This run uses the ASAP7 PDK with modified .lib files. The gates' delay, capacitance and power values were changed, so the results differ from those of the original ASAP7. The other PDK files (.lef, .gds, wire RC) are unchanged.

## src/rtl/acsp_pkg.sv

```systemverilog
// Shared definitions for the acquisition readout path.
//   readout_state_t   : readout FSM / byte handshake state encoding
//   UART_BYTE_W       : width of one UART data byte
//   bytes_per_sample  : number of UART bytes needed to carry one sample
package acsp_pkg;

   localparam int unsigned UART_BYTE_W = 8;

   typedef enum logic [2:0] {
      IDLE,
      FETCH,
      WAIT_DATA,
      SEND,
      WAIT_ACK,
      WAIT_DONE,
      CHECKSUM,
      FINISH
   } readout_state_t;

   function automatic int unsigned bytes_per_sample(input int unsigned width);
      return (width + UART_BYTE_W - 1) / UART_BYTE_W;
   endfunction

endpackage

```

## src/rtl/uart_byte_handshake.sv

```systemverilog
// Single-byte transmit handshake towards the UART.
// A request latches tx_byte; the byte is launched with a one-cycle tx_start once the
// UART is idle, then the UART busy period (rise then fall) is tracked before byte_done.
//   clock, reset : system clock, synchronous active-high reset
//   tx_byte      : byte to send, sampled when request is high
//   request      : one-cycle pulse, only issued while the handshake is idle
//   tx_busy      : UART transmitter busy
//   tx_data      : byte presented to the UART, stable until the byte completes
//   tx_start     : one-cycle transmit request
//   byte_done    : one-cycle pulse once the UART has finished the byte
module uart_byte_handshake
   import acsp_pkg::*;
(
   input  logic                   clock,
   input  logic                   reset,
   input  logic [UART_BYTE_W-1:0] tx_byte,
   input  logic                   request,
   input  logic                   tx_busy,
   output logic [UART_BYTE_W-1:0] tx_data,
   output logic                   tx_start,
   output logic                   byte_done
);

   readout_state_t state_q;

   always_ff @(posedge clock) begin
      if (reset) begin
         state_q   <= IDLE;
         tx_data   <= '0;
         tx_start  <= 1'b0;
         byte_done <= 1'b0;
      end else begin
         tx_start  <= 1'b0;
         byte_done <= 1'b0;
         case (state_q)
            IDLE: begin
               if (request) begin
                  tx_data <= tx_byte;
                  state_q <= SEND;
               end
            end
            SEND: begin
               if (!tx_busy) begin
                  tx_start <= 1'b1;
                  state_q  <= WAIT_ACK;
               end
            end
            // tx_busy was low when tx_start went out, so its rise is the acknowledge.
            WAIT_ACK: begin
               if (tx_busy) begin
                  state_q <= WAIT_DONE;
               end
            end
            WAIT_DONE: begin
               if (!tx_busy) begin
                  byte_done <= 1'b1;
                  state_q   <= IDLE;
               end
            end
            default: state_q <= IDLE;
         endcase
      end
   end

endmodule

```

## src/rtl/sample_readout.sv

```systemverilog
// Drains captured samples from sample_fifo and streams them to the UART, LSB byte first.
// Optional feature macro: SAMPLE_READOUT_CHECKSUM_EN appends an XOR checksum byte.
//   clock, reset : system clock, synchronous active-high reset
//   start        : one-cycle start pulse, ignored unless idle
//   read_count   : samples to send, sampled on an accepted start
//   fifo_rd_en   : one-cycle FIFO read request
//   fifo_data    : FIFO read data, qualified by fifo_valid
//   fifo_valid   : fifo_data valid
//   fifo_empty   : FIFO has no data
//   tx_data      : byte to the UART
//   tx_start     : one-cycle UART transmit request
//   tx_busy      : UART busy
//   busy         : high from an accepted start until done
//   done         : one-cycle pulse at the end of readout
//   underrun     : sticky, FIFO ran dry before read_count samples were sent
module sample_readout
   import acsp_pkg::*;
#(
   parameter int unsigned SAMPLE_WIDTH = 8,
   parameter int unsigned COUNT_WIDTH  = 16
) (
   input  logic                    clock,
   input  logic                    reset,
   input  logic                    start,
   input  logic [COUNT_WIDTH-1:0]  read_count,
   output logic                    fifo_rd_en,
   input  logic [SAMPLE_WIDTH-1:0] fifo_data,
   input  logic                    fifo_valid,
   input  logic                    fifo_empty,
   output logic [UART_BYTE_W-1:0]  tx_data,
   output logic                    tx_start,
   input  logic                    tx_busy,
   output logic                    busy,
   output logic                    done,
   output logic                    underrun
);

   localparam int unsigned BPS     = bytes_per_sample(SAMPLE_WIDTH);
   localparam int unsigned SHIFT_W = BPS * UART_BYTE_W;
   localparam logic [1:0]  LAST_IDX = 2'(BPS - 1);
   localparam logic [COUNT_WIDTH-1:0] ONE = COUNT_WIDTH'(1);

   // Where the FSM goes when the sample stream ends; the checksum build sends one more byte.
`ifdef SAMPLE_READOUT_CHECKSUM_EN
   localparam readout_state_t EXIT_STATE = CHECKSUM;
   localparam logic           EXIT_REQ   = 1'b1;
`else
   localparam readout_state_t EXIT_STATE = FINISH;
   localparam logic           EXIT_REQ   = 1'b0;
`endif

   readout_state_t         state_q;
   logic [COUNT_WIDTH-1:0] cnt_q;
   logic [COUNT_WIDTH-1:0] sent_q;
   logic [SHIFT_W-1:0]     shift_q;
   logic [1:0]             idx_q;
   logic                   hs_req;
   logic [UART_BYTE_W-1:0] hs_byte;
   logic                   byte_done;

`ifdef SAMPLE_READOUT_CHECKSUM_EN
   logic [UART_BYTE_W-1:0] csum_q;
   assign hs_byte = (state_q == CHECKSUM) ? csum_q : shift_q[UART_BYTE_W-1:0];
`else
   assign hs_byte = shift_q[UART_BYTE_W-1:0];
`endif

   uart_byte_handshake u_handshake (
      .clock     (clock),
      .reset     (reset),
      .tx_byte   (hs_byte),
      .request   (hs_req),
      .tx_busy   (tx_busy),
      .tx_data   (tx_data),
      .tx_start  (tx_start),
      .byte_done (byte_done)
   );

   always_ff @(posedge clock) begin
      if (reset) begin
         state_q    <= IDLE;
         cnt_q      <= '0;
         sent_q     <= '0;
         shift_q    <= '0;
         idx_q      <= '0;
         hs_req     <= 1'b0;
         fifo_rd_en <= 1'b0;
         busy       <= 1'b0;
         done       <= 1'b0;
         underrun   <= 1'b0;
`ifdef SAMPLE_READOUT_CHECKSUM_EN
         csum_q     <= '0;
`endif
      end else begin
         fifo_rd_en <= 1'b0;
         done       <= 1'b0;
         hs_req     <= 1'b0;
         case (state_q)
            IDLE: begin
               if (start) begin
                  cnt_q    <= read_count;
                  sent_q   <= '0;
                  underrun <= 1'b0;
                  busy     <= 1'b1;
`ifdef SAMPLE_READOUT_CHECKSUM_EN
                  csum_q   <= '0;
`endif
                  if (read_count == '0) begin
                     state_q <= EXIT_STATE;
                     hs_req  <= EXIT_REQ;
                  end else begin
                     state_q <= FETCH;
                  end
               end
            end
            FETCH: begin
               if (fifo_empty) begin
                  underrun <= 1'b1;
                  state_q  <= EXIT_STATE;
                  hs_req   <= EXIT_REQ;
               end else begin
                  fifo_rd_en <= 1'b1;
                  state_q    <= WAIT_DATA;
               end
            end
            WAIT_DATA: begin
               if (fifo_valid) begin
                  shift_q <= SHIFT_W'(fifo_data);
                  idx_q   <= '0;
                  hs_req  <= 1'b1;
                  state_q <= SEND;
               end
            end
            // The handshake runs SEND/WAIT_ACK/WAIT_DONE; here we only step bytes on byte_done.
            SEND: begin
               if (byte_done) begin
`ifdef SAMPLE_READOUT_CHECKSUM_EN
                  csum_q <= csum_q ^ shift_q[UART_BYTE_W-1:0];
`endif
                  if (idx_q != LAST_IDX) begin
                     idx_q   <= idx_q + 2'd1;
                     shift_q <= shift_q >> UART_BYTE_W;
                     hs_req  <= 1'b1;
                  end else begin
                     sent_q <= sent_q + ONE;
                     if ((sent_q + ONE) == cnt_q) begin
                        state_q <= EXIT_STATE;
                        hs_req  <= EXIT_REQ;
                     end else begin
                        state_q <= FETCH;
                     end
                  end
               end
            end
`ifdef SAMPLE_READOUT_CHECKSUM_EN
            CHECKSUM: begin
               if (byte_done) begin
                  state_q <= FINISH;
               end
            end
`endif
            FINISH: begin
               done    <= 1'b1;
               busy    <= 1'b0;
               state_q <= IDLE;
            end
            default: state_q <= IDLE;
         endcase
      end
   end

endmodule

```

## config.mk

```make
export PLATFORM = asap7
export DESIGN_NAME = sample_readout
export DESIGN_NICKNAME = d
export VERILOG_FILES = /design/src/rtl/acsp_pkg.sv /design/src/rtl/uart_byte_handshake.sv /design/src/rtl/sample_readout.sv
export SDC_FILE = /design/constraint.sdc
export NUM_CORES = 1
export LEC_CHECK = 0
export ABC_AREA = 1
export BUFFER_PORTS_ARGS = -buffer_cell BUFx4_ASAP7_75t_R
export CAP_MARGIN = 15
export CORE_MARGIN = 1
export CORE_UTILIZATION = 25
export CORNER = WC
export DETAILED_ROUTE_END_ITERATION = 6
export GPL_TIMING_DRIVEN = 0
export PLACE_DENSITY = 0.51
export SKIP_CTS_REPAIR_TIMING = 1
export SLEW_MARGIN = 25
export SYNTH_ARGS = -nofsm -noshare
export SYNTH_HDL_FRONTEND = slang
export SYNTH_HIERARCHICAL = 1
export SYNTH_MINIMUM_KEEP_SIZE = 0
export SYNTH_SLANG_ARGS = --single-unit
export WC_NLDM_LIB_FILES = /design/modified/asap7sc7p5t_AO_RVT_SS_nldm_211120.lib /design/modified/asap7sc7p5t_INVBUF_RVT_SS_nldm_220122.lib /design/modified/asap7sc7p5t_OA_RVT_SS_nldm_211120.lib /design/modified/asap7sc7p5t_SIMPLE_RVT_SS_nldm_211120.lib /design/modified/asap7sc7p5t_SEQ_RVT_SS_nldm_220123.lib
```

## constraint.sdc

```tcl
# times in ps, capacitances in fF
create_clock -name clock -period 1320 [get_ports clock]
set_input_delay 0 -clock clock [delete_from_list [all_inputs] [get_ports clock]]
set_output_delay 0 -clock clock [all_outputs]
set_load 2 [all_outputs]
```

## asap7_excerpts/config.mk

```make
# From asap7/config.mk (excerpt)
# The design's config.mk overrides what is set with ?=.
export DONT_USE_CELLS          = *x1p*_ASAP7* *xp*_ASAP7*
export DONT_USE_CELLS          += SDF* ICG*
export MIN_ROUTING_LAYER       ?= M2
export MIN_CLK_ROUTING_LAYER   ?= M4
export MAX_ROUTING_LAYER       ?= M7
```

## asap7_excerpts/tech.lef

```lef
# From asap7/lef/asap7_tech_1x_201209.lef (excerpt)
LAYER M1
  TYPE ROUTING ;
  DIRECTION VERTICAL ;
  PITCH 0.036 ;
  WIDTH 0.018 ;
END M1
LAYER M2
  TYPE ROUTING ;
  DIRECTION HORIZONTAL ;
  WIDTH 0.018 ;
  PITCH 0.045 0.036 ;
END M2
LAYER M3
  TYPE ROUTING ;
  DIRECTION VERTICAL ;
  PITCH 0.036 ;
  WIDTH 0.018 ;
END M3
LAYER M4
  TYPE ROUTING ;
  DIRECTION HORIZONTAL ;
  PITCH 0.048 ;
  WIDTH 0.024 ;
END M4
LAYER M5
  TYPE ROUTING ;
  DIRECTION VERTICAL ;
  PITCH 0.048 ;
  WIDTH 0.024 ;
END M5
LAYER M6
  TYPE ROUTING ;
  DIRECTION HORIZONTAL ;
  PITCH 0.064 ;
  WIDTH 0.032 ;
END M6
LAYER M7
  TYPE ROUTING ;
  DIRECTION VERTICAL ;
  PITCH 0.064 ;
  WIDTH 0.032 ;
  TYPE ROUTING ;
  DIRECTION VERTICAL ;
END M7
# From asap7/lef/asap7sc7p5t_28_R_1x_220121a.lef (excerpt)
SITE asap7sc7p5t
  CLASS CORE ;
  SIZE 0.054 BY 0.270 ;
END asap7sc7p5t
```

## asap7_excerpts/setRC.tcl

```tcl
# From asap7/setRC.tcl (excerpt)
# Resistance in kohm and capacitance in fF, per um of wire. Final timing uses extracted values instead.
set_layer_rc -layer M2 -resistance 4.62311E-02 -capacitance 1.84542E-01
set_layer_rc -layer M3 -resistance 3.63251E-02 -capacitance 1.53955E-01
set_layer_rc -layer M4 -resistance 2.03083E-02 -capacitance 1.89434E-01
set_layer_rc -layer M5 -resistance 1.93005E-02 -capacitance 1.71593E-01
set_layer_rc -layer M6 -resistance 1.18619E-02 -capacitance 1.76146E-01
set_layer_rc -layer M7 -resistance 1.25311E-02 -capacitance 1.47030E-01
set_wire_rc -signal -resistance 3.23151E-02 -capacitance 1.73323E-01
set_wire_rc -clock -resistance 5.13971E-02 -capacitance 1.44549E-01
```

## asap7_excerpts/modified/cells.lib

```liberty
/* modified .lib: these are not the original PDK's values */
/* Excerpt of the modified library that the flow read. Cells: for some kinds of gate, the type with
   the most total area after synthesis of the first run. Some cells of the worst setup path after
   synthesis of the first run are included. Some of that path's arcs have their delay table, with
   only the index points near the path's slews and loads. Where several tables fit an arc's edges,
   the slowest sets its delay; tables that set no delay on this path are left out. Further tables
   are examples, with their first few index points only. All files have the units and conditions of
   the first. Other cells, attributes and tables are omitted. */
/* /design/modified/asap7sc7p5t_AO_RVT_SS_nldm_211120.lib (modified) */
library (asap7sc7p5t_AO_RVT_SS_nldm_211120) {
  delay_model : table_lookup;
  capacitive_load_unit (1,ff);
  leakage_power_unit : "1pW";
  time_unit : "1ps";
  voltage_unit : "1V";
  input_threshold_pct_fall : 50;
  input_threshold_pct_rise : 50;
  nom_voltage : 0.63;
  output_threshold_pct_fall : 50;
  output_threshold_pct_rise : 50;
  slew_lower_threshold_pct_fall : 10;
  slew_lower_threshold_pct_rise : 10;
  slew_upper_threshold_pct_fall : 90;
  slew_upper_threshold_pct_rise : 90;
  lu_table_template (delay_template_7x7_x1) {
    variable_1 : input_net_transition;
    variable_2 : total_output_net_capacitance;
  }
  power_lut_template (power_template_7x7_x1) {
    variable_1 : input_transition_time;
    variable_2 : total_output_net_capacitance;
  }
  cell (AOI211x1_ASAP7_75t_R) {
    area : 0.17496;
    pin (Y) {
      direction : output;
      function : "(!A1 * !B * !C) + (!A2 * !B * !C)";
      max_capacitance : 46.08;
      timing () {
        related_pin : "A1";
        timing_sense : negative_unate;
        timing_type : combinational;
        cell_rise (delay_template_7x7_x1) {
          index_1 ("10, 20");
          index_2 ("0.72, 1.44");
          values ( \
            "16.1946, 21.4789", \
            "17.898, 23.2153" \
          );
        }
      }
    }
    pin (A1) {
      direction : input;
      capacitance : 0.692265;
    }
    pin (A2) {
      direction : input;
      capacitance : 0.767004;
    }
    pin (B) {
      direction : input;
      capacitance : 0.746306;
    }
    pin (C) {
      direction : input;
      capacitance : 0.823012;
    }
  }
  cell (AOI21x1_ASAP7_75t_R) {
    area : 0.11664;
    leakage_power () {
      value : 1808.77;
    }
    pin (Y) {
      direction : output;
      function : "(!A1 * !B) + (!A2 * !B)";
      max_capacitance : 23.04;
      internal_power () {
        related_pin : "B";
        when : "(!A1 * !A2)";
        rise_power (power_template_7x7_x1) {
          index_1 ("5, 10");
          index_2 ("0.36, 0.72, 1.44");
          values ( \
            "0.242789, 0.245762, 0.248654", \
            "0.238605, 0.240181, 0.244274" \
          );
        }
      }
    }
    pin (A1) {
      direction : input;
      capacitance : 0.9368;
    }
    pin (A2) {
      direction : input;
      capacitance : 0.80567;
    }
    pin (B) {
      direction : input;
      capacitance : 0.970378;
    }
  }
}
/* /design/modified/asap7sc7p5t_INVBUF_RVT_SS_nldm_220122.lib (modified) */
library (asap7sc7p5t_INVBUF_RVT_SS_nldm_211120) {
  lu_table_template (delay_template_7x7_x1) {
    variable_1 : input_net_transition;
    variable_2 : total_output_net_capacitance;
  }
  power_lut_template (power_template_7x7_x1) {
    variable_1 : input_transition_time;
    variable_2 : total_output_net_capacitance;
  }
  cell (BUFx2_ASAP7_75t_R) {
    area : 0.0729;
    leakage_power () {
      value : 2979.72;
    }
    pin (Y) {
      direction : output;
      function : "A";
      max_capacitance : 92.16;
    }
    pin (A) {
      direction : input;
      capacitance : 0.390005;
    }
  }
  cell (BUFx6f_ASAP7_75t_R) {
    area : 0.1458;
    pin (Y) {
      direction : output;
      function : "A";
      max_capacitance : 184.32;
      timing () {
        related_pin : "A";
        timing_sense : positive_unate;
        timing_type : combinational;
        cell_fall (delay_template_7x7_x1) {
          index_1 ("10, 20");
          index_2 ("2.88, 5.76, 11.52");
          values ( \
            "19.5003, 22.0552, 26.3546", \
            "22.1823, 24.7882, 29.1353" \
          );
        }
      }
    }
    pin (A) {
      direction : input;
      capacitance : 0.861815;
    }
  }
  cell (INVx1_ASAP7_75t_R) {
    area : 0.04374;
    leakage_power () {
      value : 777.874;
    }
    pin (Y) {
      direction : output;
      function : "!A";
      max_capacitance : 46.08;
      internal_power () {
        related_pin : "A";
        rise_power (power_template_7x7_x1) {
          index_1 ("5, 10");
          index_2 ("0.72, 1.44");
          values ( \
            "0.126559, 0.128513", \
            "0.122942, 0.125726" \
          );
        }
      }
    }
    pin (A) {
      direction : input;
      capacitance : 0.54404;
    }
  }
  cell (INVx4_ASAP7_75t_R) {
    area : 0.08748;
    pin (Y) {
      direction : output;
      function : "!A";
      max_capacitance : 184.32;
      timing () {
        related_pin : "A";
        timing_sense : negative_unate;
        timing_type : combinational;
        cell_fall (delay_template_7x7_x1) {
          index_1 ("40, 80, 160");
          index_2 ("2.88, 5.76");
          values ( \
            "15.9759, 21.3774", \
            "21.5472, 29.0642", \
            "28.9785, 39.4213" \
          );
        }
      }
    }
    pin (A) {
      direction : input;
      capacitance : 2.04068;
    }
  }
}
/* /design/modified/asap7sc7p5t_OA_RVT_SS_nldm_211120.lib (modified) */
library (asap7sc7p5t_OA_RVT_SS_nldm_211120) {
  lu_table_template (delay_template_7x7_x1) {
    variable_1 : input_net_transition;
    variable_2 : total_output_net_capacitance;
  }
  cell (OAI21x1_ASAP7_75t_R) {
    area : 0.11664;
    leakage_power () {
      value : 1680.1;
    }
    pin (Y) {
      direction : output;
      function : "(!A1 * !A2) + (!B)";
      max_capacitance : 46.08;
      timing () {
        related_pin : "A1";
        timing_sense : negative_unate;
        timing_type : combinational;
        cell_rise (delay_template_7x7_x1) {
          index_1 ("5, 10");
          index_2 ("0.72, 1.44");
          values ( \
            "12.8453, 16.8201", \
            "14.0445, 18.0004" \
          );
        }
      }
    }
    pin (A1) {
      direction : input;
      capacitance : 1.0488;
    }
    pin (A2) {
      direction : input;
      capacitance : 0.891854;
    }
    pin (B) {
      direction : input;
      capacitance : 1.19091;
    }
  }
}
/* /design/modified/asap7sc7p5t_SIMPLE_RVT_SS_nldm_211120.lib (modified) */
library (asap7sc7p5t_SIMPLE_RVT_SS_nldm_211120) {
  lu_table_template (delay_template_7x7_x1) {
    variable_1 : input_net_transition;
    variable_2 : total_output_net_capacitance;
  }
  cell (AND2x2_ASAP7_75t_R) {
    area : 0.08748;
    leakage_power () {
      value : 3590.95;
    }
    pin (Y) {
      direction : output;
      function : "(A * B)";
      max_capacitance : 92.16;
    }
    pin (A) {
      direction : input;
      capacitance : 0.357997;
    }
    pin (B) {
      direction : input;
      capacitance : 0.39231;
    }
  }
  cell (AND2x4_ASAP7_75t_R) {
    area : 0.1458;
    pin (Y) {
      direction : output;
      function : "(A * B)";
      max_capacitance : 184.32;
      timing () {
        related_pin : "B";
        timing_sense : positive_unate;
        timing_type : combinational;
        cell_fall (delay_template_7x7_x1) {
          index_1 ("10, 20");
          index_2 ("2.88, 5.76");
          values ( \
            "30.2609, 35.1297", \
            "34.0404, 38.8935" \
          );
        }
      }
    }
    pin (A) {
      direction : input;
      capacitance : 0.76225;
    }
    pin (B) {
      direction : input;
      capacitance : 0.731898;
    }
  }
  cell (NAND2x1_ASAP7_75t_R) {
    area : 0.08748;
    leakage_power () {
      value : 1193.28;
    }
    pin (Y) {
      direction : output;
      function : "(!A) + (!B)";
      max_capacitance : 46.08;
    }
    pin (A) {
      direction : input;
      capacitance : 0.82316;
    }
    pin (B) {
      direction : input;
      capacitance : 0.822755;
    }
  }
  cell (NAND2x2_ASAP7_75t_R) {
    area : 0.1458;
    pin (Y) {
      direction : output;
      function : "(!A) + (!B)";
      max_capacitance : 92.16;
      timing () {
        related_pin : "A";
        timing_sense : negative_unate;
        timing_type : combinational;
        cell_rise (delay_template_7x7_x1) {
          index_1 ("40, 80, 160");
          index_2 ("2.88, 5.76");
          values ( \
            "37.6181, 48.7621", \
            "50.755, 65.111", \
            "69.0579, 88.5723" \
          );
        }
      }
    }
    pin (A) {
      direction : input;
      capacitance : 1.59419;
    }
    pin (B) {
      direction : input;
      capacitance : 1.70075;
    }
  }
  cell (NOR2x1_ASAP7_75t_R) {
    area : 0.08748;
    leakage_power () {
      value : 2042.32;
    }
    pin (Y) {
      direction : output;
      function : "(!A * !B)";
      max_capacitance : 46.08;
    }
    pin (A) {
      direction : input;
      capacitance : 1.00602;
    }
    pin (B) {
      direction : input;
      capacitance : 1.02255;
    }
  }
  cell (NOR2x2_ASAP7_75t_R) {
    area : 0.1458;
    pin (Y) {
      direction : output;
      function : "(!A * !B)";
      max_capacitance : 92.16;
      timing () {
        related_pin : "B";
        timing_sense : negative_unate;
        timing_type : combinational;
        cell_fall (delay_template_7x7_x1) {
          index_1 ("80, 160, 320");
          index_2 ("2.88, 5.76, 11.52");
          values ( \
            "44.9108, 59.1351, 80.6007", \
            "61.8531, 81.7392, 111.419", \
            "85.7701, 113.455, 153.943" \
          );
        }
      }
    }
    pin (A) {
      direction : input;
      capacitance : 1.93684;
    }
    pin (B) {
      direction : input;
      capacitance : 2.06213;
    }
  }
  cell (OR2x2_ASAP7_75t_R) {
    area : 0.08748;
    pin (Y) {
      direction : output;
      function : "(A) + (B)";
      max_capacitance : 92.16;
      timing () {
        related_pin : "B";
        timing_sense : positive_unate;
        timing_type : combinational;
        cell_fall (delay_template_7x7_x1) {
          index_1 ("20, 40");
          index_2 ("1.44, 2.88, 5.76");
          values ( \
            "46.1659, 52.3947, 62.6423", \
            "53.5931, 59.7726, 69.9659" \
          );
        }
      }
    }
    pin (A) {
      direction : input;
      capacitance : 0.364236;
    }
    pin (B) {
      direction : input;
      capacitance : 0.374852;
    }
  }
  cell (OR4x1_ASAP7_75t_R) {
    area : 0.10206;
    leakage_power () {
      value : 1373.82;
    }
    pin (Y) {
      direction : output;
      function : "(A) + (B) + (C) + (D)";
      max_capacitance : 46.08;
    }
    pin (A) {
      direction : input;
      capacitance : 0.426571;
    }
    pin (B) {
      direction : input;
      capacitance : 0.392608;
    }
    pin (C) {
      direction : input;
      capacitance : 0.389507;
    }
    pin (D) {
      direction : input;
      capacitance : 0.404208;
    }
  }
  cell (XOR2x1_ASAP7_75t_R) {
    area : 0.17496;
    pin (Y) {
      direction : output;
      function : "(A * !B) + (!A * B)";
      max_capacitance : 46.08;
      timing () {
        related_pin : "A";
        timing_sense : positive_unate;
        timing_type : combinational;
        when : "!B";
        cell_fall (delay_template_7x7_x1) {
          index_1 ("20, 40, 80");
          index_2 ("1.44, 2.88");
          values ( \
            "36.1335, 40.5698", \
            "40.3235, 44.7495", \
            "47.3598, 51.981" \
          );
        }
      }
    }
    pin (A) {
      direction : input;
      capacitance : 1.12606;
    }
    pin (B) {
      direction : input;
      capacitance : 1.13222;
    }
  }
  cell (XOR2x2_ASAP7_75t_R) {
    area : 0.16038;
    leakage_power () {
      value : 2830.72;
    }
    pin (Y) {
      direction : output;
      function : "(A * !B) + (!A * B)";
      max_capacitance : 92.16;
    }
    pin (A) {
      direction : input;
      capacitance : 0.677804;
    }
    pin (B) {
      direction : input;
      capacitance : 0.720925;
    }
  }
}
/* /design/modified/asap7sc7p5t_SEQ_RVT_SS_nldm_220123.lib (modified) */
library (asap7sc7p5t_SEQ_RVT_SS_nldm_220123) {
  lu_table_template (delay_template_7x7) {
    variable_1 : input_net_transition;
    variable_2 : total_output_net_capacitance;
  }
  power_lut_template (passive_power_template_7x1) {
    variable_1 : input_transition_time;
  }
  cell (DFFHQNx1_ASAP7_75t_R) {
    area : 0.2916;
    leakage_power () {
      value : 5320.53;
    }
    pin (QN) {
      direction : output;
      function : "IQN";
      max_capacitance : 46.08;
      timing () {
        related_pin : "CLK";
        timing_sense : non_unate;
        timing_type : rising_edge;
        cell_rise (delay_template_7x7) {
          index_1 ("5, 10, 20");
          index_2 ("2.88, 5.76");
          values ( \
            "116.651, 144.307", \
            "119.019, 146.67", \
            "123.828, 151.49" \
          );
        }
      }
    }
    pin (CLK) {
      direction : input;
      capacitance : 0.428772;
      internal_power () {
        when : "(!D * !QN)";
        fall_power (passive_power_template_7x1) {
          index_1 ("5, 10");
          values ( \
            "0.451302, 0.449199" \
          );
        }
      }
    }
    pin (D) {
      direction : input;
      capacitance : 0.503737;
    }
    ff (IQN,IQNN) {
      clocked_on : "CLK";
      next_state : "!D";
    }
  }
}
```

(results with the modified .lib)
# Cells and area after synthesis of the first run, for the excerpt's cell types
# synth_cells_by_type
cell	n	total_area_um2
DFFHQNx1	63	18.371
AOI21x1	29	3.383
INVx1	77	3.368
BUFx2	39	2.843
AND2x2	26	2.274
NAND2x1	26	2.274
OAI21x1	18	2.100
NOR2x1	19	1.662
XOR2x2	10	1.604
AOI211x1	6	1.050
BUFx6f	6	0.875
OR4x1	4	0.408
NOR2x2	2	0.292
OR2x2	2	0.175
XOR2x1	1	0.175
AND2x4	1	0.146
NAND2x2	1	0.146
INVx4	1	0.087
types not in the excerpt (21)	109	12.641
all cells	440	53.873

# Cell delays on the worst setup path before layout of the first run
# No wires, ideal clock.
# synth_path_start
path_kind	flip-flop to flip-flop
launch_clock_arrival_ps	0.0
# synth_arcs
cell	arc	edges	input_transition_ps	output_load_fF	cell_delay_ps
DFFHQNx1	CLK->QN	rise->rise	0.0	3.33	118.6
NOR2x2	B->Y	rise->fall	84.9	5.49	59.2
NAND2x2	A->Y	fall->rise	60.8	3.56	47.5
INVx4	A->Y	rise->fall	54.2	3.46	19.2
AND3x1	A->Y	fall->fall	19.9	0.86	27.6
BUFx6f	A->Y	fall->fall	15.7	4.21	22.2
AND2x4	B->Y	fall->fall	11.1	5.07	34.4
XOR2x1	A->Y	fall->fall	21.4	2.24	38.9
OR2x2	B->Y	fall->fall	37.1	0.69	49.3
AOI211x1	A1->Y	fall->rise	17.8	0.82	18.3
NAND2x1	B->Y	rise->fall	25.5	1.61	22.7
AOI21x1	A2->Y	fall->rise	26.4	0.50	14.3
# synth_path_end
t_arrival_ps	472.2
required_time_ps	1281.8
slack_ps	809.6

(results with the modified .lib)
==> results of run 1 <==
## kinds of logic after synthesis
family | count (synthesis) | synth area share
AND/OR/NAND/NOR | 109 | 0.196
XOR/XNOR | 13 | 0.0390
buffers and inverters | 132 | 0.155
flip-flops | 63 | 0.341
AO/OA/AOI/OAI | 123 | 0.269
## cell type report
cell class                 instances  share of cell area
clock inverter                     2             0.00219
buffer                            52              0.0722
clock buffer                      13              0.0266
tap                              108              0.0474
timing repair buffer              86               0.113
sequential                        63               0.277
inverter                          80              0.0538
multi-input combinational        245               0.408
## critical path, delay by kind of cell (launching register included)
| family | cells | cell delay [ps] |
|---|---|---|
| AO/OA/AOI/OAI | 2 | 35 |
| XOR/XNOR | 1 | 40 |
| buffers and inverters | 2 | 44 |
| flip-flops | 1 | 132 |
| AND/OR/NAND/NOR | 6 | 259 |
## per-layer routing
metal  up-vias  share of wire  track usage  routed length, um
M6           0              0            0                  0
M2        2060           0.40       0.0974                440
M3         105           0.52        0.105                581
M5           0          0.031       0.0174                 34
M7           -              0            0                  0
M4          38          0.047       0.0184                 52
M1        1607              -            -                  -
## per-stage QoR
stage	cells	utilization	instance area (um^2)	setup WS, ps
after floorplan	440	-	53.9	810
after global placement	590	0.287	61.3	779
after detailed placement	590	0.287	61.3	775
after CTS	605	0.296	63.2	777
after global routing	649	0.311	66.4	757
final	649	0.311	66.4	781
## registers in the layout, indices dropped and copies added, names as in the netlist
register,cells
done,1
u_handshake/state_q,3
fifo_rd_en,1
hs_req,1
u_handshake/tx_start,1
busy,1
underrun,1
u_handshake/tx_data,8
sent_q,16
idx_q,2
cnt_q,16
hs_byte,8
state_q,3
u_handshake/byte_done,1
## worst paths after layout
path,to,slack [ps],depth (start not counted)
setup reg to reg,state_q[2]$_SDFFE_PP0P_,781,11
setup / recovery,state_q[2]$_SDFFE_PP0P_,781,11
hold / removal,cnt_q[8]$_SDFFE_PP0P_,11,4
hold reg to reg,idx_q[1]$_SDFFE_PP0P_,104,2
## report_power, final
part / internal, mW / switching, mW
combinational: 0.0454 / 0.0428
sequential: 0.0645 / 0.00638
clock: 0.0211 / 0.0156
total: 0.131 / 0.0647
## cells in the mapped netlist, drive strengths merged (11+ instances only)
library cell / number / area [um^2]
AND2: 27 / 2.42
AND3: 15 / 1.31
AO21: 21 / 1.84
AO32: 11 / 1.28
AOI21: 29 / 3.38
BUF: 52 / 4.80
DFFHQN: 63 / 18.4
INV: 80 / 3.57
NAND2: 27 / 2.42
NOR2: 21 / 1.95
OA211: 17 / 1.98
OAI21: 18 / 2.10
XOR2: 11 / 1.78
==> impl_metrics.toml, run 1 <==
[floorplan]
ios = 43
initial_core_util = 0.252
die_area_um2 = 278
die_h_um = 16.7
die_w_um = 16.7
num_rows = 54
core-area_um2 = 213

[power]
p_leak_nw = 1220
pwr_density_cell_nw_per_um2 = 2970
ir_worst_vdd_mv = 0.833
finalPower_mw = 0.197

[clock_tree]
cts_tree = "built"
htree_levels = 3
clkSinkCount = 63
clock_latency_ps = 66
root_buffer = "BUFx4"
clkTransAtPathRegs_ps = 25
numCtsBuffers = 9
clockBufferDepth = 2

[placed_design]
port_buffers = 42
place_congestion = 0.520
hpwlAfterDp_um = 848

[synthesis]
yosysWarnings = 33
synth-async-reset-ratio = 0
synth_nets = 470
syn_avg_cell_area_um2 = 0.122
ys_ff_latch = 63
synthDistinctLibCells = 39
ys_seq_area_frac = 0.341
syn_area_um2 = 53.9
synth-main-ff-cell = "DFFHQNx1"
syn_inst = 440

[grt]
grt_max_degree = 11
grt.total_usage = 0.0490
grt_pass1_vias = 3548
overflow = 0
grt_pass1_wl_um = 1710

[worst_hold_path]
hp-start = "read_count[8]"
hp-class = "in2reg"

[sta]
tns_ps = 0
tightest_slew_ps = 145
slew_viol_final = 0
hold_ws_ps = 10.9
hold_viol = 0
fin_crit_ps = 539
setup_viol_count_final = 0
clock.fmax_ghz = 1.85
fin_crit_sh = 0.408
fin_worst_skew_ps = 4.17
rsz0062_at_grt = "false"
relSlewSlack = 0.546

[finish]
seq_area_um2 = 18.4
num-fill-cells = 994
final_common_cell = "BUFx2"
layout_common_cells = "83 x BUFx2, 77 x INVx1, 63 x DFFHQNx1, 53 x BUFx4, 29 x AOI21x1"
diodes = 0
nets = 567
drive_above_1_share = 0.412
multi_input_area_um2 = 27.1
syn2layout_area_growth_pct = 23.3

[drt]
ant_nets = 0
firstDrtPassIters = 4
drc = 0
drt_iter0_markers = 43
wirelength_um = 1110
routed-via-count = 3810
routedWlPerCell_um = 1.71
vias_per_cell = 5.87

[worst_setup_path]
worstPathArrival_ps = 580
path_class = "reg2reg"
cp-start-kind = "flop"
slowest_delay_ps = 132
crit_chain = "NOR2x2 > NAND2x2 > INVx4 > AND3x1 > BUFx6f > AND2x4 > XOR2x1 > OR2x2 > AOI211x1 > NAND2x1 > AOI21x1"
cp_max_fo = 6
timing.rr.start = "sent_q[1]$_SDFFE_PP0P_"
worst_setup_path_end_kind = "flop"
cp_data_required_time_ps = 1361
crit_slowest_cell = "DFFHQNx1"
startpoint = "sent_q[1]$_SDFFE_PP0P_"

[job]
drv_cap = 0

[run_status]
status = "complete, no violations"
No activity file was read; power rests on OpenSTA's default activity.
==> run 2: changes to the inputs <==
==> constraint.sdc (replaced) <==
# times in ps, capacitances in fF
create_clock -name clock -period 500 [get_ports clock]
set_input_delay 0 -clock clock [delete_from_list [all_inputs] [get_ports clock]]
set_output_delay 0 -clock clock [all_outputs]
set_load 2 [all_outputs]
(results with the modified .lib)
==> impl_metrics.toml, run 2 (synthesis gave the netlist of run 1 again) <==
[run_status]
status = "complete, no violations"

[power]
p_sw_frac = 0.292
finalPower_mw = 0.594
pwr_density_cell_nw_per_um2 = 8510
p_int_mw = 0.419
p_seq_frac = 0.313
ir_worst_vdd_mv = 2.20
power.switching_mw = 0.174
p_comb_frac = 0.400
pwr-share-clk = 0.287
p_leak_nw = 1360

[worst_setup_path]
startpoint = "state_q[1]$_SDFFE_PP0P_"
cp-start-kind = "flop"
path_buf_inv = 3
worstPathArrival_ps = 527
cp_data_required_time_ps = 544
timing.rr.start = "state_q[1]$_SDFFE_PP0P_"
path_class = "reg2reg"
worst_setup_path_end_kind = "flop"
path_common_cell = "AND2x2"
slowest_delay_ps = 121
cp_max_fo = 10
crit_slowest_cell = "DFFHQNx1"
crit_chain = "INVx1 > AND2x2 > OA21x2 > NAND2x1 > OA21x2 > AND2x2 > INVx1 > BUFx2 > AO22x1 > AND2x2"
cp_top_family = "simple AND/OR/NAND/NOR gates"

[grt]
grt.total_usage = 0.0497
grt_pass1_wl_um = 1740
grt_pass1_vias = 3543
grt_max_degree = 12
overflow = 0

[drt]
routed-via-count = 3867
routedWlPerCell_um = 1.69
ant_nets = 0
firstDrtPassIters = 3
wirelength_um = 1130
drc = 0
vias_per_cell = 5.79
drt_iter0_markers = 54

[finish]
nets = 585
reg.largest.list = "cnt_q (16), sent_q (16)"
stdcell_count = 668
final_common_cell = "BUFx2"
drive_above_1_share = 0.434
diodes = 0
layout_common_cells = "83 x BUFx2, 76 x INVx1, 63 x DFFHQNx1, 53 x BUFx4, 29 x AOI21x1"
syn2layout_area_growth_pct = 29.6

[worst_hold_path]
hp-start = "tx_busy"
hp-class = "in2reg"

[floorplan]
die_area_um2 = 278
ios = 43
die_h_um = 16.7
die_w_um = 16.7
core-area_um2 = 213
num_rows = 54
initial_core_util = 0.252

[clock_tree]
root_buffer = "BUFx4"
clkTransAtPathRegs_ps = 26
cts_tree = "built"
clkSinkCount = 63
numCtsBuffers = 9
clockBufferDepth = 2
clock_latency_ps = 67
htree_levels = 3

[sta]
relSlewSlack = 0.592
setup_slack_ps = 16.6
tightest_slew_ps = 131
hold_viol = 0
fin_crit_sh = 0.967
hold_ws_ps = 7.19
slew_viol_final = 0
clock.fmax_ghz = 2.07
fin_crit_ps = 483
fin_worst_skew_ps = 4.53
setup_viol_count_final = 0

[placed_design]
port_buffers = 42
pre_cts_slack_ps = -42.6
dpl.cell_count = 590
place_congestion = 0.530
hpwlAfterDp_um = 848

[job]
drv_cap = 0
-- run 2: cell types whose count changed in the layout (fill, tap and decap cells not counted), sizes merged --
cell / delta
BUF: +21
INV: -2
-- run 2: stage by stage --
step,util,cell area [um^2],setup TNS [ps]
6_report,0.327,69.8,0
5_1_grt,0.327,69.8,-3.27
4_1_cts,0.304,65.0,-86.4
3_5_place_dp,0.287,61.3,-100
3_3_place_gp,0.287,61.3,-87.3
2_1_floorplan,-,53.9,-16.9
-- run 2: power groups by stage --
stage	Combinational (mW)	Clock [mW]	Sequential [mW]
after CTS	0.228	0.173	0.188
after floorplan	0.188	0	0.190
after global placement	0.226	0	0.192
after detailed placement	0.227	0	0.192
final	0.237	0.171	0.186
after global routing	0.251	0.177	0.187
-- run 2: tightest hold or removal path: stages --
cell,delay (ps)
BUFx2,17
BUFx4,29
NAND2x1,20
AOI211x1,16
BUFx2,20
-- run 2: final timing paths --
path / endpoint / slack, ps / cells after the start
worst max-delay path: sent_q[12]$_SDFFE_PP0P_ / 17 / 10
worst min-delay path: u_handshake/state_q[0]$_SDFFE_PP0P_ / 7 / 5
worst max register to register: sent_q[12]$_SDFFE_PP0P_ / 17 / 10
worst min register to register: idx_q[1]$_SDFFE_PP0P_ / 103 / 2
-- run 2: routing by layer --
layer | part of all wire | track usage | routed length, um | up-vias
M2 | 0.41 | 0.105 | 465 | 2072
M1 | - | - | - | 1644
M4 | 0.045 | 0.0177 | 51 | 39
M3 | 0.51 | 0.100 | 575 | 112
M5 | 0.034 | 0.0199 | 39 | 0
M7 | 0 | 0 | 0 | -
M6 | 0 | 0 | 0 | 0
-- run 2: area by class of cell --
class                   count  area [um^2]
multi-input cells         245         27.1
plain buffers              52         4.77
flip-flops and latches     63         18.4
fillers                  1023          144
clock buffers              16         3.66
well taps                 108         3.15
inverters                  80         3.59
repair buffers            104         9.13
==> run 3: changes to the inputs <==
--- a/config.mk
+++ b/config.mk
@@ -9,11 +9,11 @@
 export BUFFER_PORTS_ARGS = -buffer_cell BUFx4_ASAP7_75t_R
 export CAP_MARGIN = 15
 export CORE_MARGIN = 1
-export CORE_UTILIZATION = 25
+export CORE_UTILIZATION = 30
 export CORNER = WC
 export DETAILED_ROUTE_END_ITERATION = 6
 export GPL_TIMING_DRIVEN = 0
-export PLACE_DENSITY = 0.51
+export PLACE_DENSITY = 0.48
 export SKIP_CTS_REPAIR_TIMING = 1
 export SLEW_MARGIN = 25
 export SYNTH_ARGS = -nofsm -noshare
(results with the modified .lib)
==> impl_metrics.toml, run 3 (synthesis gave the netlist of run 1 again) <==
[finish]
reg.largest.list = "cnt_q (16), sent_q (16)"
num-fill-cells = 886
nets = 583
diodes = 0
stdcell_area_um2 = 68.6
layout_common_cells = "83 x BUFx2, 77 x INVx1, 63 x DFFHQNx1, 53 x BUFx4, 29 x AOI21x1"
multi_input_area_um2 = 27.1
seq_area_um2 = 18.4
drive_above_1_share = 0.430
final_common_cell = "BUFx2"
post-route-util = 0.389
syn2layout_area_growth_pct = 27.3

[clock_tree]
clkTransAtPathRegs_ps = 27
cts_tree = "built"
htree_levels = 3
clockBufferDepth = 2
clkSinkCount = 63
numCtsBuffers = 9
clock_latency_ps = 68
root_buffer = "BUFx4"

[grt]
use_m4 = 0.0134
grt_pass1_wl_um = 1670
grt.total_usage = 0.0553
grt-busiest-layer = "M2"
gr-usage-m2 = 0.122
overflow = 0
grt_pass1_vias = 3514
grt_max_degree = 13
grt_util_m3 = 0.106

[worst_setup_path]
worstPathArrival_ps = 537
path_class = "reg2reg"
timing.rr.start = "sent_q[1]$_SDFFE_PP0P_"
worst_setup_path_end_kind = "flop"
startpoint = "sent_q[1]$_SDFFE_PP0P_"
cp_data_required_time_ps = 545
ff2ff_path_depth = 11
cp_max_fo = 5
cp-start-kind = "flop"

[sta]
rsz0062_at_grt = "true"
clock.fmax_ghz = 2.03
hold_viol = 0
fin_crit_sh = 0.983
fin_crit_ps = 491
fin_worst_skew_ps = 4.22
tightest_slew_ps = 138
relSlewSlack = 0.568
setup_viol_count_final = 0
tns_ps = 0
slew_viol_final = 0

[power]
p_seq_frac = 0.330
pwr_density_cell_nw_per_um2 = 8230
pwr-share-clk = 0.250
power.switching_mw = 0.175
p_int_mw = 0.388
ir_worst_vdd_mv = 1.88
p_leak_nw = 1320
p_comb_frac = 0.420
p_sw_frac = 0.311

[placed_design]
placed_area_um2 = 61.0
hpwlAfterDp_um = 797
place_congestion = 0.520
port_buffers = 42

[run_status]
status = "complete, no violations"

[floorplan]
die_h_um = 15.4
num_rows = 49
initial_core_util = 0.305
die_area_um2 = 237
core-area_um2 = 176
ios = 43
die_w_um = 15.4

[drt]
drc = 0
drt_iter0_markers = 96
firstDrtPassIters = 3
routed-via-count = 3827
vias_per_cell = 5.83
routedWlPerCell_um = 1.63
ant_nets = 0
wirelength_um = 1070

[job]
drv_cap = 0

[worst_hold_path]
hp-class = "in2reg"
hp-start = "read_count[8]"
min_delay_path_depth = 4
[run 3: changes by cell type in the layout (fill, tap and decap cells not counted)]
cell	before	now
BUFx12	1	0
BUFx12f	1	2
BUFx24	6	4
BUFx3	19	18
BUFx5	1	0
BUFx6f	7	6
INVx1	76	77
INVx2	3	2
INVx4	1	2
INVx5	0	2
[run 3: worst max-delay path: stages (launching register included)]
cell	delay, ps
DFFHQNx1	126
NOR2x2	47
NAND2x2	41
INVx4	19
AND3x1	29
BUFx6f	23
AND2x4	32
XOR2x1	36
OR2x2	48
AOI211x1	19
NAND2x1	29
AOI21x1	17
[run 3: power groups by stage]
stage	registers (mW)	clock network [mW]	logic, mW
2_1_floorplan	0.190	0	0.188
3_3_place_gp	0.192	0	0.225
3_5_place_dp	0.192	0	0.225
4_1_cts	0.187	0.144	0.227
5_1_grt	0.188	0.148	0.251
6_report	0.186	0.141	0.237
[run 3: per-layer routing]
| layer | up-vias | routed length [um] |
|---|---|---|
| M1 | 1640 | - |
| M2 | 2032 | 457 |
| M4 | 51 | 43 |
| M7 | - | 0 |
| M5 | 0 | 51 |
| M6 | 0 | 0 |
| M3 | 104 | 513 |
[run 3: final cells by class]
type / count / area share
multi-input combinational: 245 / 0.396
sequential: 63 / 0.268
timing repair buffer: 102 / 0.130
buffer: 52 / 0.0699
inverter: 80 / 0.0521
tap: 98 / 0.0417
clock buffer: 13 / 0.0389
clock inverter: 3 / 0.00425
[run 3: final timing paths]
check	to	slack [ps]
worst max-delay path	state_q[1]$_SDFFE_PP0P_	9
worst min-delay path	cnt_q[8]$_SDFFE_PP0P_	9
worst max register to register	state_q[1]$_SDFFE_PP0P_	9
worst min register to register	busy$_SDFFE_PP0P_	103
[run 3: metrics by stage]
step	worst slack [ps]	power, mW	std cells	hold WS (ps)
after CTS	-37.6	0.558	596	-62.8
after global placement	-38.7	0.417	580	18.3
final	8.60	0.565	656	8.95
after global routing	-9.44	0.587	656	4.00
after detailed placement	-40.7	0.418	580	18.2
after floorplan	-8.53	0.377	440	-13.7
